**config.mk**
```make
export PLATFORM = asap7
export DESIGN_NAME = transfer_sequencer
export DESIGN_NICKNAME = d
export VERILOG_FILES = /design/src/rtl/transfer_sequencer_pkg.sv /design/src/rtl/transfer_sequencer_edge_detect.sv /design/src/rtl/transfer_sequencer.sv
export SDC_FILE = /design/constraint.sdc
export NUM_CORES = 1
export LEC_CHECK = 0
export ABC_AREA = 1
export BUFFER_PORTS_ARGS = -buffer_cell BUFx4_ASAP7_75t_R
export CAP_MARGIN = 20
export CORE_ASPECT_RATIO = 0.6
export CORE_MARGIN = 1.2
export CORE_UTILIZATION = 56
export CORNER = TC
export CTS_CLUSTER_SIZE = 16
export DETAILED_ROUTE_END_ITERATION = 6
export MAX_ROUTING_LAYER = M5
export PLACE_DENSITY_LB_ADDON = 0.2
export SKIP_LAST_GASP = 1
export SLEW_MARGIN = 20
export SYNTH_ARGS = -nofsm -noshare
export SYNTH_HDL_FRONTEND = slang
export SYNTH_HIERARCHICAL = 1
export SYNTH_MINIMUM_KEEP_SIZE = 0
export SYNTH_SLANG_ARGS = --single-unit
```
**constraint.sdc**
```tcl
# times in ps, capacitances in fF
create_clock -name clk -period 826 [get_ports clk]
set_clock_uncertainty 20 [all_clocks]
set_input_delay 82.6 -clock clk [delete_from_list [all_inputs] [get_ports clk]]
set_output_delay 82.6 -clock clk [all_outputs]
set_load 5 [all_outputs]
```
**src/rtl/transfer_sequencer_pkg.sv**
```systemverilog
// Shared definitions for the receive-then-forward sequencer: state codes,
// latched error codes and the packing of the display status word.
package transfer_sequencer_pkg;

    typedef enum logic [3:0] {
        ST_IDLE  = 4'd0,
        ST_RECV  = 4'd1,
        ST_CHECK = 4'd2,
        ST_DRAIN = 4'd3,
        ST_DONE  = 4'd4,
        ST_FAULT = 4'd5
    } state_t;

    localparam logic [3:0] ERR_NONE         = 4'h0;
    localparam logic [3:0] ERR_OVERFLOW     = 4'hD;
    localparam logic [3:0] ERR_EARLY_FINISH = 4'hE;
    localparam logic [3:0] ERR_TIMEOUT      = 4'hF;

    function automatic logic [15:0] pack_status(input state_t st, input logic [3:0] err,
                                                input logic [7:0] crc);
        return {st, err, crc};
    endfunction

endpackage

```
**src/rtl/transfer_sequencer_edge_detect.sv**
```systemverilog
// Registered rising-edge detector: remembers last cycle's level so a level
// already high when first observed is not mistaken for a new edge.
module transfer_sequencer_edge_detect (
    input  logic clk,
    input  logic reset,
    input  logic sig,
    output logic rise
);

    logic prev_q;
    logic prev_d;

    always_comb begin
        prev_d = sig;
    end

    always_ff @(posedge clk) begin
        if (reset) begin
            prev_q <= 1'b0;
        end else begin
            prev_q <= prev_d;
        end
    end

    assign rise = sig & ~prev_q;

endmodule

```
**src/rtl/transfer_sequencer.sv**
```systemverilog
// Start-triggered sequencer for COM_to_FIFO then FIFO_to_out, with a stall
// watchdog, error/CRC latching and a status word for the seven-segment display.
module transfer_sequencer
    import transfer_sequencer_pkg::*;
#(
    parameter int TIMEOUT_CYCLES = 4096,
    parameter int COUNT_W        = 10,
    parameter bit AUTO_RESTART   = 1'b0
) (
    input  logic               clk,
    input  logic               reset,
    input  logic               start,
    input  logic               com_finish,
    input  logic [3:0]         com_error,
    input  logic [7:0]         com_crc,
    input  logic               fifo_empty,
    input  logic               fifo_full,
    input  logic [COUNT_W-1:0] fifo_count,
    input  logic               out_finish,
    output logic               com_enable,
    output logic               out_enable,
    output logic               busy,
    output logic               done,
    output logic               fault,
    output logic [15:0]        status
);

    localparam int WD_W = $clog2(TIMEOUT_CYCLES);
    localparam logic [WD_W-1:0] WD_LAST = WD_W'(TIMEOUT_CYCLES - 1);

    state_t             state_q, state_d;
    logic [3:0]         err_q, err_d;
    logic [7:0]         crc_q, crc_d;
    logic [WD_W-1:0]    wd_q, wd_d;
    logic [COUNT_W-1:0] cnt_q, cnt_d;
    logic               done_q, done_d;

    logic com_rise;
    logic out_rise;
    logic watching;
    logic wd_expired;

    transfer_sequencer_edge_detect u_com_edge (
        .clk   (clk),
        .reset (reset),
        .sig   (com_finish),
        .rise  (com_rise)
    );

    transfer_sequencer_edge_detect u_out_edge (
        .clk   (clk),
        .reset (reset),
        .sig   (out_finish),
        .rise  (out_rise)
    );

    always_comb begin
        state_d    = state_q;
        err_d      = err_q;
        crc_d      = crc_q;
        watching   = (state_q == ST_RECV) || (state_q == ST_DRAIN);
        wd_expired = watching && (wd_q == WD_LAST);

        // Within a state, earlier branches win: overflow, then stall, then finish edges.
        case (state_q)
            ST_IDLE: begin
                if (start) begin
                    state_d = ST_RECV;
                end
            end
            ST_RECV: begin
                if (fifo_full) begin
                    state_d = ST_FAULT;
                    err_d   = ERR_OVERFLOW;
                end else if (wd_expired) begin
                    state_d = ST_FAULT;
                    err_d   = ERR_TIMEOUT;
                end else if (com_rise) begin
                    state_d = ST_CHECK;
                    err_d   = com_error;
                    crc_d   = com_crc;
                end
            end
            ST_CHECK: begin
                if (err_q != ERR_NONE) begin
                    state_d = ST_FAULT;
                end else if (fifo_empty) begin
                    state_d = ST_DONE;
                end else begin
                    state_d = ST_DRAIN;
                end
            end
            ST_DRAIN: begin
                if (wd_expired) begin
                    state_d = ST_FAULT;
                    err_d   = ERR_TIMEOUT;
                end else if (out_rise) begin
                    if (fifo_empty) begin
                        state_d = ST_DONE;
                    end else begin
                        state_d = ST_FAULT;
                        err_d   = ERR_EARLY_FINISH;
                    end
                end
            end
            ST_DONE: begin
                if (AUTO_RESTART || start) begin
                    state_d = ST_RECV;
                end
            end
            ST_FAULT: begin
                if (start) begin
                    state_d = ST_IDLE;
                    err_d   = ERR_NONE;
                    crc_d   = 8'h00;
                end
            end
            default: begin
                state_d = ST_IDLE;
            end
        endcase

        done_d = (state_d == ST_DONE) && (state_q != ST_DONE);
        cnt_d  = fifo_count;

        // Any state change or FIFO movement counts as progress and restarts the stall count.
        if (!watching || (state_d != state_q) || (fifo_count != cnt_q)) begin
            wd_d = '0;
        end else begin
            wd_d = wd_q + WD_W'(1);
        end
    end

    always_ff @(posedge clk) begin
        if (reset) begin
            state_q <= ST_IDLE;
            err_q   <= ERR_NONE;
            crc_q   <= 8'h00;
            wd_q    <= '0;
            cnt_q   <= '0;
            done_q  <= 1'b0;
        end else begin
            state_q <= state_d;
            err_q   <= err_d;
            crc_q   <= crc_d;
            wd_q    <= wd_d;
            cnt_q   <= cnt_d;
            done_q  <= done_d;
        end
    end

    assign com_enable = (state_q == ST_RECV);
    assign out_enable = (state_q == ST_DRAIN);
    assign busy       = (state_q == ST_RECV) || (state_q == ST_CHECK) || (state_q == ST_DRAIN);
    assign done       = done_q;
    assign fault      = (state_q == ST_FAULT);
    assign status     = pack_status(state_q, err_q, crc_q);

endmodule

```
==> results_dict.tcl, run 1 <==
set metrics [dict create \
    status "finished, final reports clean" \
    numCtsBuffers 5 \
    fin_tns_setup_ps 0 \
    clk_pin_slew_ps 39 \
    gp_congestion 0.604 \
    drc 0 \
    min_period_ps 374 \
    area_growth_pct 16.6 \
    boundaryPins 50 \
    synth_top_area_cell "DFFHQNx1" \
    synth_cells 263 \
    clock_path_buffers 2 \
    vias_per_cell 5.84 \
    pwr-share-seq_pct 49.7 \
    slowest_stage "DFFHQNx1" \
    worstSetupStartpointType "flip-flop" \
    seq_area_frac_synth_pct 33.6 \
    fp.coreArea_um2 60.0 \
    die_y_um 8.50 \
    hold_buffers 0 \
    cts_htree_levels 2 \
    grt_overflow 0 \
    numPortBuffers 48 \
    critPathMaxFanout 7 \
    max_freq_mhz 2670 \
    design_area_um2 40.4 \
    root_buffer "BUFx2" \
    synth_area_leaders "DFFHQNx1 34%, NOR2x2 11%, AND2x2 7.6%, OAI21x1 6.7%, NOR2x1 5.8%" \
    fillers 340 \
    critPathKind "flip-flop to output port" \
    ant_nets 0 \
    synth_cell_types 26 \
    slew_viol_final 0 \
    grt_max_degree 25 \
    switching_share_pct 31.2 \
    peakVddDrop_uv 1710 \
    track_usage_pct 8.43 \
    crit_family "flip-flops" \
    grt_pass1_vias 2057 \
    maxCapViolCount 0 \
    yosys_warnings 34 \
    maxSlewHeadroom_pct 60.6 \
    p_int_uw 85.4 \
    hold_viol_final 0 \
    required_ps 723 \
    dieWidth_um 12.6 \
    critPathMaxStageDelay_ps 84 \
    crit_path_end_kind "output port" \
    vias 2078 \
    place_area_um2 39.8 \
    cts_tree "built" \
    cp.arrival_ps 272 \
    initial_core_util_pct 57.9 \
    synth-seq-cells 40 \
    fin_hold_ws_ps 24.3 \
    pre_cts_ws_ps 449 \
    setup_viol 0 \
    synth_nets 292 \
    cts_setup_buffers 0 \
    nets 340 \
    rows 22 \
    power.switching_uw 38.7 \
    diodes 0 \
    cts_resized 0 \
    layout_commonest_cell "BUFx4" \
    cellPowerDensity_mw_per_mm2 3070 \
    synth.top_cell.area_share_pct 33.6 \
    max_slew.worst_pin.slew_ps 126 \
    fin_crit_sh_pct 45.3 \
    drt_iter0_markers 34 \
    combinationalPowerShare_pct 26.4 \
    power_uw 124 \
    grt_pass1_wl_um 904 \
    dieArea_um2 107 \
    setup_ws_ps 452 \
    p_clk_share_pct 23.9 \
    critical_path_buf_inv_count 2 \
    hold_path.class "primary input to flip-flop" \
    place_hpwl_um 427 \
    syn_area_um2 34.7 \
    leakage_nw 36.2 \
    rsz0062_at_grt "false" \
    layout_common_cells "48 x BUFx4, 40 x DFFHQNx1, 30 x AND2x2" \
    routedWlPerCell_um 1.42 \
    crit_chain "INVx2 > AND3x1 > BUFx4" \
    final_layout_size_suffix_gt1_share_pct 48.4 \
    avgSynthCellArea_um2 0.132 \
    cts.sinks 40 \
    drtPass1Iterations 3 \
    insertion_delay_ps 55 \
    wl_um 504 \
]
==> metrics by stage <==
stage | std cells | utilization [%]
CTS | 356 | 67.4
finish | 356 | 67.4
floorplan | 263 | -
global placement | 348 | 66.3
detailed placement | 348 | 66.3
global route | 356 | 67.4
==> synth_stat cells <==
master and count:
NOR3x1 1, NOR2x2 25, DFFHQNx1 40, TIELOx1 1
AOI22x1 2, OA21x2 4, AND2x2 30, INVx2 6
BUFx3 1, NOR2x1 23, XNOR2x2 5, NAND3x1 2
INVx1 29, INVx5 1, OR2x2 2, NAND2x1 16
AND2x4 5, BUFx12f 3, AO21x1 5, OAI21x1 20
AND3x1 11, OR3x1 2, NAND2x2 5, BUFx2 3
XOR2x2 12, AOI21x1 9
==> cell type report <==
type	count	area [um2]	share of cell area, %
multi-input combinational	179	20.2	49.9
sequential	40	11.7	28.8
timing repair buffer	48	4.90	12.1
inverter	36	1.72	4.25
tap	44	1.28	3.17
clock buffer	6	0.481	1.19
clock inverter	2	0.175	0.433
tie	1	0.0437	0.108
==> worst register-to-register path: cells and delay by family (launching register included) <==
kind / cells / stage delay, ps
buf+inv: 1 / 19
flops: 1 / 86
simple gates: 7 / 225
==> path summary, 6_finish.rpt <==
check | start | end | slack, ps | depth (start not counted)
setup / recovery | state_q[2] | fault | 452 | 3
hold / removal | reset | u_out_edge/prev_q | 24 | 2
setup reg to reg | state_q[0] | wd_q[9] | 474 | 8
hold reg to reg | crc_q[7] | crc_q[7] | 48 | 2
==> power by group through the flow <==
stage               combinational [mW]  sequential (mW)  clock (mW)
CTS                             0.0331           0.0617      0.0302
floorplan                       0.0251           0.0639           0
finish                          0.0328           0.0617      0.0297
global route                    0.0346           0.0618      0.0321
global placement                0.0329           0.0642           0
detailed placement              0.0330           0.0643           0
==> kinds of logic (layout without fill, tap and decap cells) <==
group,after synthesis,count (layout),share of synthesized area [%]
AOI/OAI and AO/OA,40,40,13.0
xor gates and xnor gates,17,17,7.86
buffers and inverters,43,92,8.11
DFF,40,40,33.6
other,1,1,0.126
and+or+nand+nor,122,122,37.3
==> flip-flops by register name, summed over array words and instances, names as in the netlist <==
name               flops
cnt_q                 10
crc_q                  8
done                   1
err_q                  4
state_q                3
u_com_edge/prev_q      1
u_out_edge/prev_q      1
wd_q                  12
==> layer usage <==
| metal | track usage, % | vias up | wire [um] |
|---|---|---|---|
| M7 | - | - | 0 |
| M6 | - | 0 | 0 |
| M1 | - | 897 | - |
| M3 | 11.2 | 85 | 208 |
| M4 | 2.33 | 34 | 35 |
| M5 | 2.86 | 0 | 31 |
| M2 | 15.3 | 1062 | 228 |
(Power assumes the default switching activity.)
==> inputs of run 2 (changes only) <==
- CORE_UTILIZATION: 56 -> 51
- clock period: 826 -> 300 ps (I/O delays scaled with it)
==> run 2 against run 1 <==
  * Global-route usage increased by 0.19 points
  * Routed wire length increased by 21%
  * Cell count increased by 17%
  * Power increased to 2.9 times the previous value
  * Critical path depth increased by 2
  * Sequential power increased to 2.7 times the previous value
  * Sequential cell count unchanged
  * Via count increased by 15%
  * Critical path type unchanged
  * Critical endpoint is now busy
==> results_dict.tcl, run 2 (synthesis results as in run 1) <==
set metrics [dict create \
    slowest_stage "DFFHQNx2" \
    critPathMaxFanout 4 \
    power.switching_uw 111 \
    place_hpwl_um 454 \
    multi_input_area_um2 20.3 \
    dieWidth_um 13.0 \
    top_regs "wd_q (12), cnt_q (10), crc_q (8)" \
    reg2regPathDepth 9 \
    pwr-share-seq_pct 47.6 \
    largest_register "wd_q" \
    numCtsBuffers 5 \
    largest_reg_flops 12 \
    diodes 0 \
    p_int_uw 243 \
    clock_path_buffers 2 \
    root_buffer "BUFx2" \
    wl_um 610 \
    place_inst 363 \
    area_growth_pct 30.5 \
    layout_commonest_cell "BUFx4" \
    routedWlPerCell_um 1.47 \
    combinationalPowerShare_pct 28.9 \
    gp_congestion 0.631 \
    cellPowerDensity_mw_per_mm2 7830 \
    leakage_nw 43.5 \
    crit_chain "INVx5 > NAND2x2 > INVx1 > AO21x1 > BUFx4" \
    critPathMaxStageDelay_ps 73 \
    required_ps 250 \
    rsz0062_at_grt "true" \
    vias_per_cell 5.75 \
    dieArea_um2 115 \
    fin_cells 416 \
    fin_hold_ws_ps 2.29 \
    min_period_ps 295 \
    rows 23 \
    ant_nets 0 \
    reg2reg_to "wd_q[8]" \
    holdCritStartpoint "fifo_full" \
    fin_crit_sh_pct 98.2 \
    fin_tns_setup_ps 0 \
    numPortBuffers 48 \
    max_freq_mhz 3390 \
    cp.arrival_ps 245 \
    worst_hold_path.endpoint "err_q[0]" \
    p_clk_share_pct 23.4 \
    die_y_um 8.79 \
    peakVddDrop_uv 4360 \
    grt_max_degree 24 \
    maxSlewHeadroom_pct 72.7 \
    cts_tree "built" \
    hold_viol_final 0 \
    drt_iter0_markers 31 \
    regArea_um2 11.7 \
    fin_util_pct 68.9 \
    drc 0 \
    fillers 338 \
    layout_common_cells "48 x BUFx4, 41 x BUFx2, 39 x DFFHQNx1" \
    r2r_slack_ps 10 \
    grt_overflow 0 \
    insertion_delay_ps 56 \
    crit_path_end_kind "output port" \
    status "finished, final reports clean" \
    worstSetupStartpointType "flip-flop" \
    cts_htree_levels 2 \
    initial_core_util_pct 52.8 \
    fp.coreArea_um2 65.7 \
    hold_path.class "primary input to flip-flop" \
    track_usage_pct 8.62 \
    boundaryPins 50 \
    hold_depth 5 \
    nets 398 \
    switching_share_pct 31.4 \
    max_slew.worst_pin.slew_ps 87.5 \
    grt_pass1_wl_um 1000 \
    slew_viol_final 0 \
    final_layout_size_suffix_gt1_share_pct 56.8 \
    r2r-start "state_q[0]" \
    clk_pin_slew_ps 41 \
    pre_cts_ws_ps 2.70 \
    vias 2391 \
    grt_pass1_vias 2323 \
    power_uw 354 \
    drtPass1Iterations 3 \
    critPathKind "flip-flop to output port" \
    setup_viol 0 \
    setup_ws_ps 5.33 \
    maxCapViolCount 0 \
    cts.sinks 40 \
    place_area_um2 41.1 \
    design_area_um2 45.3 \
]
[run 2: cell types whose count changed in the layout (fill, tap and decap cells not counted)]
cell,previous run,this run
BUFx6f,0,1
NOR2x2,25,26
BUFx2,5,41
DFFHQNx2,0,1
BUFx4f,1,3
BUFx3,0,18
INVx3,1,3
DFFHQNx1,40,39
INVx2,6,4
[run 2: cell type report]
type | count | share of cell area, %
Multi-Input combinational cell | 180 | 44.9
Tie cell | 1 | 0.0966
Inverter | 36 | 3.86
Tap cell | 46 | 2.96
Clock inverter | 2 | 0.386
Clock buffer | 6 | 1.06
Sequential cell | 40 | 25.8
Timing Repair Buffer | 105 | 20.9
[run 2: power by group through the flow]
| stage | registers (mW) | logic (mW) | clock network (mW) |
|---|---|---|---|
| finish | 0.169 | 0.102 | 0.0830 |
| floorplan | 0.176 | 0.0691 | 0 |
| detailed placement | 0.176 | 0.0936 | 0 |
| global placement | 0.176 | 0.0931 | 0 |
| global route | 0.169 | 0.107 | 0.0884 |
| CTS | 0.169 | 0.102 | 0.0849 |
[run 2: worst max-delay path: cells and delay by family (launching register included)]
kind            cells  cell delay (ps)
compound gates      1               26
buf+inv             3               65
flops               1               73
simple gates        1               24
[run 2: how the worst max path moves through the flow]
stage               startpoint       end  depth (start not counted)
floorplan           state_q[0]  crc_q[2]                          9
global placement    state_q[0]  crc_q[6]                          8
detailed placement     wd_q[1]  crc_q[5]                          8
CTS                 state_q[0]  crc_q[5]                          8
global route        state_q[0]      busy                          5
finish              state_q[0]      busy                          5
[run 2: timing repair]
| action | CTS | global route |
|---|---|---|
| resized for setup | 0 | 4 |
| hold buffers | 36 | 0 |
| pin swaps | 0 | 2 |
| endpoints found under the setup margin | 3 | 16 |
| hold endpoints to repair | 22 | 0 |
| cloned | 0 | 1 |
| setup buffers | 4 | 4 |
[run 2: metal layers]
metal  GRT usage [%]  wire length (um)  up-vias
M1                 -                 -     1014
M2              15.2               266     1249
M3              12.0               268       96
M4              2.62                43       32
M5              2.74                31        0
M6                 -                 0        0
M7                 -                 0        -
==> inputs of run 3 (changes only) <==
- CELL_PAD_IN_SITES_DETAIL_PLACEMENT: not set -> 2
- CELL_PAD_IN_SITES_GLOBAL_PLACEMENT: not set -> 2
- CORE_UTILIZATION: 51 -> 33
==> run 3 against run 2 <==
  * Core utilization down 22 points
  * Sequential share of layout area down 0.57 points
  * Critical path depth up 5
  * Largest cell class unchanged
==> results_dict.tcl, run 3 (synthesis results as in run 1) <==
set metrics [dict create \
    design_area_um2 46.3 \
    status "finished, final reports clean" \
    rows 28 \
    required_ps 325 \
    root_buffer "BUFx4" \
    dr_wl_m4_um 50 \
    p_int_uw 295 \
    insertion_delay_ps 57 \
    diodes 0 \
    crit_family "simple AND/OR/NAND/NOR gates" \
    grt_pass1_vias 2481 \
    dieArea_um2 162 \
    top_regs "wd_q (12), cnt_q (10), crc_q (8)" \
    p_clk_share_pct 32.5 \
    setup_viol 0 \
    max_freq_mhz 3440 \
    largest_reg_flops 12 \
    combinationalPowerShare_pct 25.7 \
    peakVddDrop_uv 2470 \
    drt_iter0_markers 28 \
    drtPass1Iterations 2 \
    vias 2412 \
    clock_path_buffers 2 \
    drt-m2-wl_um 338 \
    wl_um 755 \
    pwr-share-seq_pct 41.8 \
    fin_hold_ws_ps 1.32 \
    numPortBuffers 48 \
    worstSetupStartpointType "flip-flop" \
    cp.depth 10 \
    vias_per_cell 5.66 \
    wl_m3_um 338 \
    layout_common_cells "53 x BUFx4, 39 x DFFHQNx1, 33 x BUFx2" \
    place_area_um2 41.5 \
    critPathMaxStageDelay_ps 67 \
    critical_path_buf_inv_count 2 \
    hold_viol_final 0 \
    dieWidth_um 15.6 \
    fin_tns_setup_ps 0 \
    grt_overflow 0 \
    reg2regPathDepth 10 \
    crit_path_end_kind "flip-flop" \
    min_period_ps 291 \
    cp.arrival_ps 316 \
    switching_share_pct 27.2 \
    ant_nets 0 \
    drc 0 \
    numCtsBuffers 5 \
    boundaryPins 50 \
    initial_core_util_pct 34.8 \
    gp_congestion 0.558 \
    fp.coreArea_um2 99.6 \
    cts_tree "built" \
    die_y_um 10.3 \
    area_growth_pct 33.4 \
    grt_max_degree 24 \
    routedWlPerCell_um 1.77 \
    clk_pin_slew_ps 25 \
    crit_chain "NOR2x2 > NAND2x2 > NOR2x2 > BUFx3 > AOI21x1 > OAI21x1 > OAI21x1 > NAND2x2 > BUFx6f > NOR2x1" \
    track_usage_pct 7.61 \
    layout_commonest_cell "BUFx4" \
    cts_htree_levels 2 \
    final_layout_size_suffix_gt1_share_pct 57.0 \
    slew_viol_final 0 \
    cellPowerDensity_mw_per_mm2 8750 \
    power.switching_uw 110 \
    place_hpwl_um 554 \
    slowest_stage "DFFHQNx1" \
    largest_register "wd_q" \
    critPathKind "flip-flop to flip-flop" \
    grt_pass1_wl_um 1200 \
    hold_path.class "primary input to flip-flop" \
    leakage_nw 45.3 \
    maxCapViolCount 0 \
    critPathMaxFanout 6 \
    cts.sinks 40 \
    maxSlewHeadroom_pct 72.5 \
    nets 399 \
    fin_crit_sh_pct 96.8 \
    max_slew.worst_pin.slew_ps 88.1 \
    hold_depth 5 \
]
run 3: changes by cell type in the layout (fill, tap and decap cells not counted):
cell | previous run | this run
INVx3 | 3 | 2
INVx1 | 29 | 28
INVx2 | 4 | 5
BUFx6f | 1 | 3
BUFx10 | 0 | 1
BUFx3 | 18 | 21
BUFx2 | 41 | 33
BUFx4f | 3 | 1
BUFx4 | 48 | 53
INVx5 | 2 | 1
BUFx24 | 0 | 1
run 3: what timing repair did:
| action | CTS | global route |
|---|---|---|
| pin swaps | 0 | 4 |
| gates resized for setup | 0 | 4 |
| hold buffers | 30 | 3 |
| setup buffers | 3 | 8 |
| endpoints found under the hold margin | 15 | 3 |
| gates cloned | 0 | 1 |
| endpoints found under the setup margin | 1 | 23 |
run 3: area by class of cell:
type                    instances  area (um2)
fillers                       668        53.3
flip-flops and latches         40        11.7
multi-input cells             180        20.3
repair buffers                106        9.70
clock buffers                   7        1.15
well taps                      56        1.63
inverters                      36        1.76
tie cells                       1      0.0437
run 3: worst paths after layout:
kind                      from  endpoint  slack [ps]
setup / recovery       wd_q[1]   wd_q[9]           9
hold / removal    com_error[0]  err_q[0]           1
setup reg to reg       wd_q[1]   wd_q[9]           9
hold reg to reg       crc_q[4]  crc_q[4]          50
run 3: layer usage:
metal  part of all wire (%)  global-route usage (%)
M5                      3.6                    2.16
M7                        0                       -
M2                       45                    13.1
M6                        0                       -
M4                      6.6                    2.72
M3                       45                    10.7
run 3: stage by stage:
step | setup slack [ps] | total power, mW | utilization (%) | cells
after global placement | 6.61 | 0.270 | 41.7 | 374
after CTS | 3.57 | 0.405 | 45.3 | 414
final | 9.50 | 0.405 | 46.5 | 426
after detailed placement | 3.67 | 0.271 | 41.7 | 374
after floorplan | -6.01 | 0.245 | - | 263
after global routing | -1.44 | 0.419 | 46.5 | 426
run 3: power by group through the flow:
| stage | Clock [mW] | Sequential [mW] | Combinational (mW) |
|---|---|---|---|
| 3_5_place_dp | 0 | 0.176 | 0.0946 |
| 5_1_grt | 0.139 | 0.170 | 0.110 |
| 3_3_place_gp | 0 | 0.176 | 0.0938 |
| 4_1_cts | 0.134 | 0.170 | 0.102 |
| 2_1_floorplan | 0 | 0.176 | 0.0691 |
| 6_report | 0.132 | 0.169 | 0.104 |
run 3: tightest hold or removal path, stage by stage:
cell     delay, ps
BUFx4           22
OAI21x1         12
AOI21x1          9
OAI21x1         11
NOR2x1           9
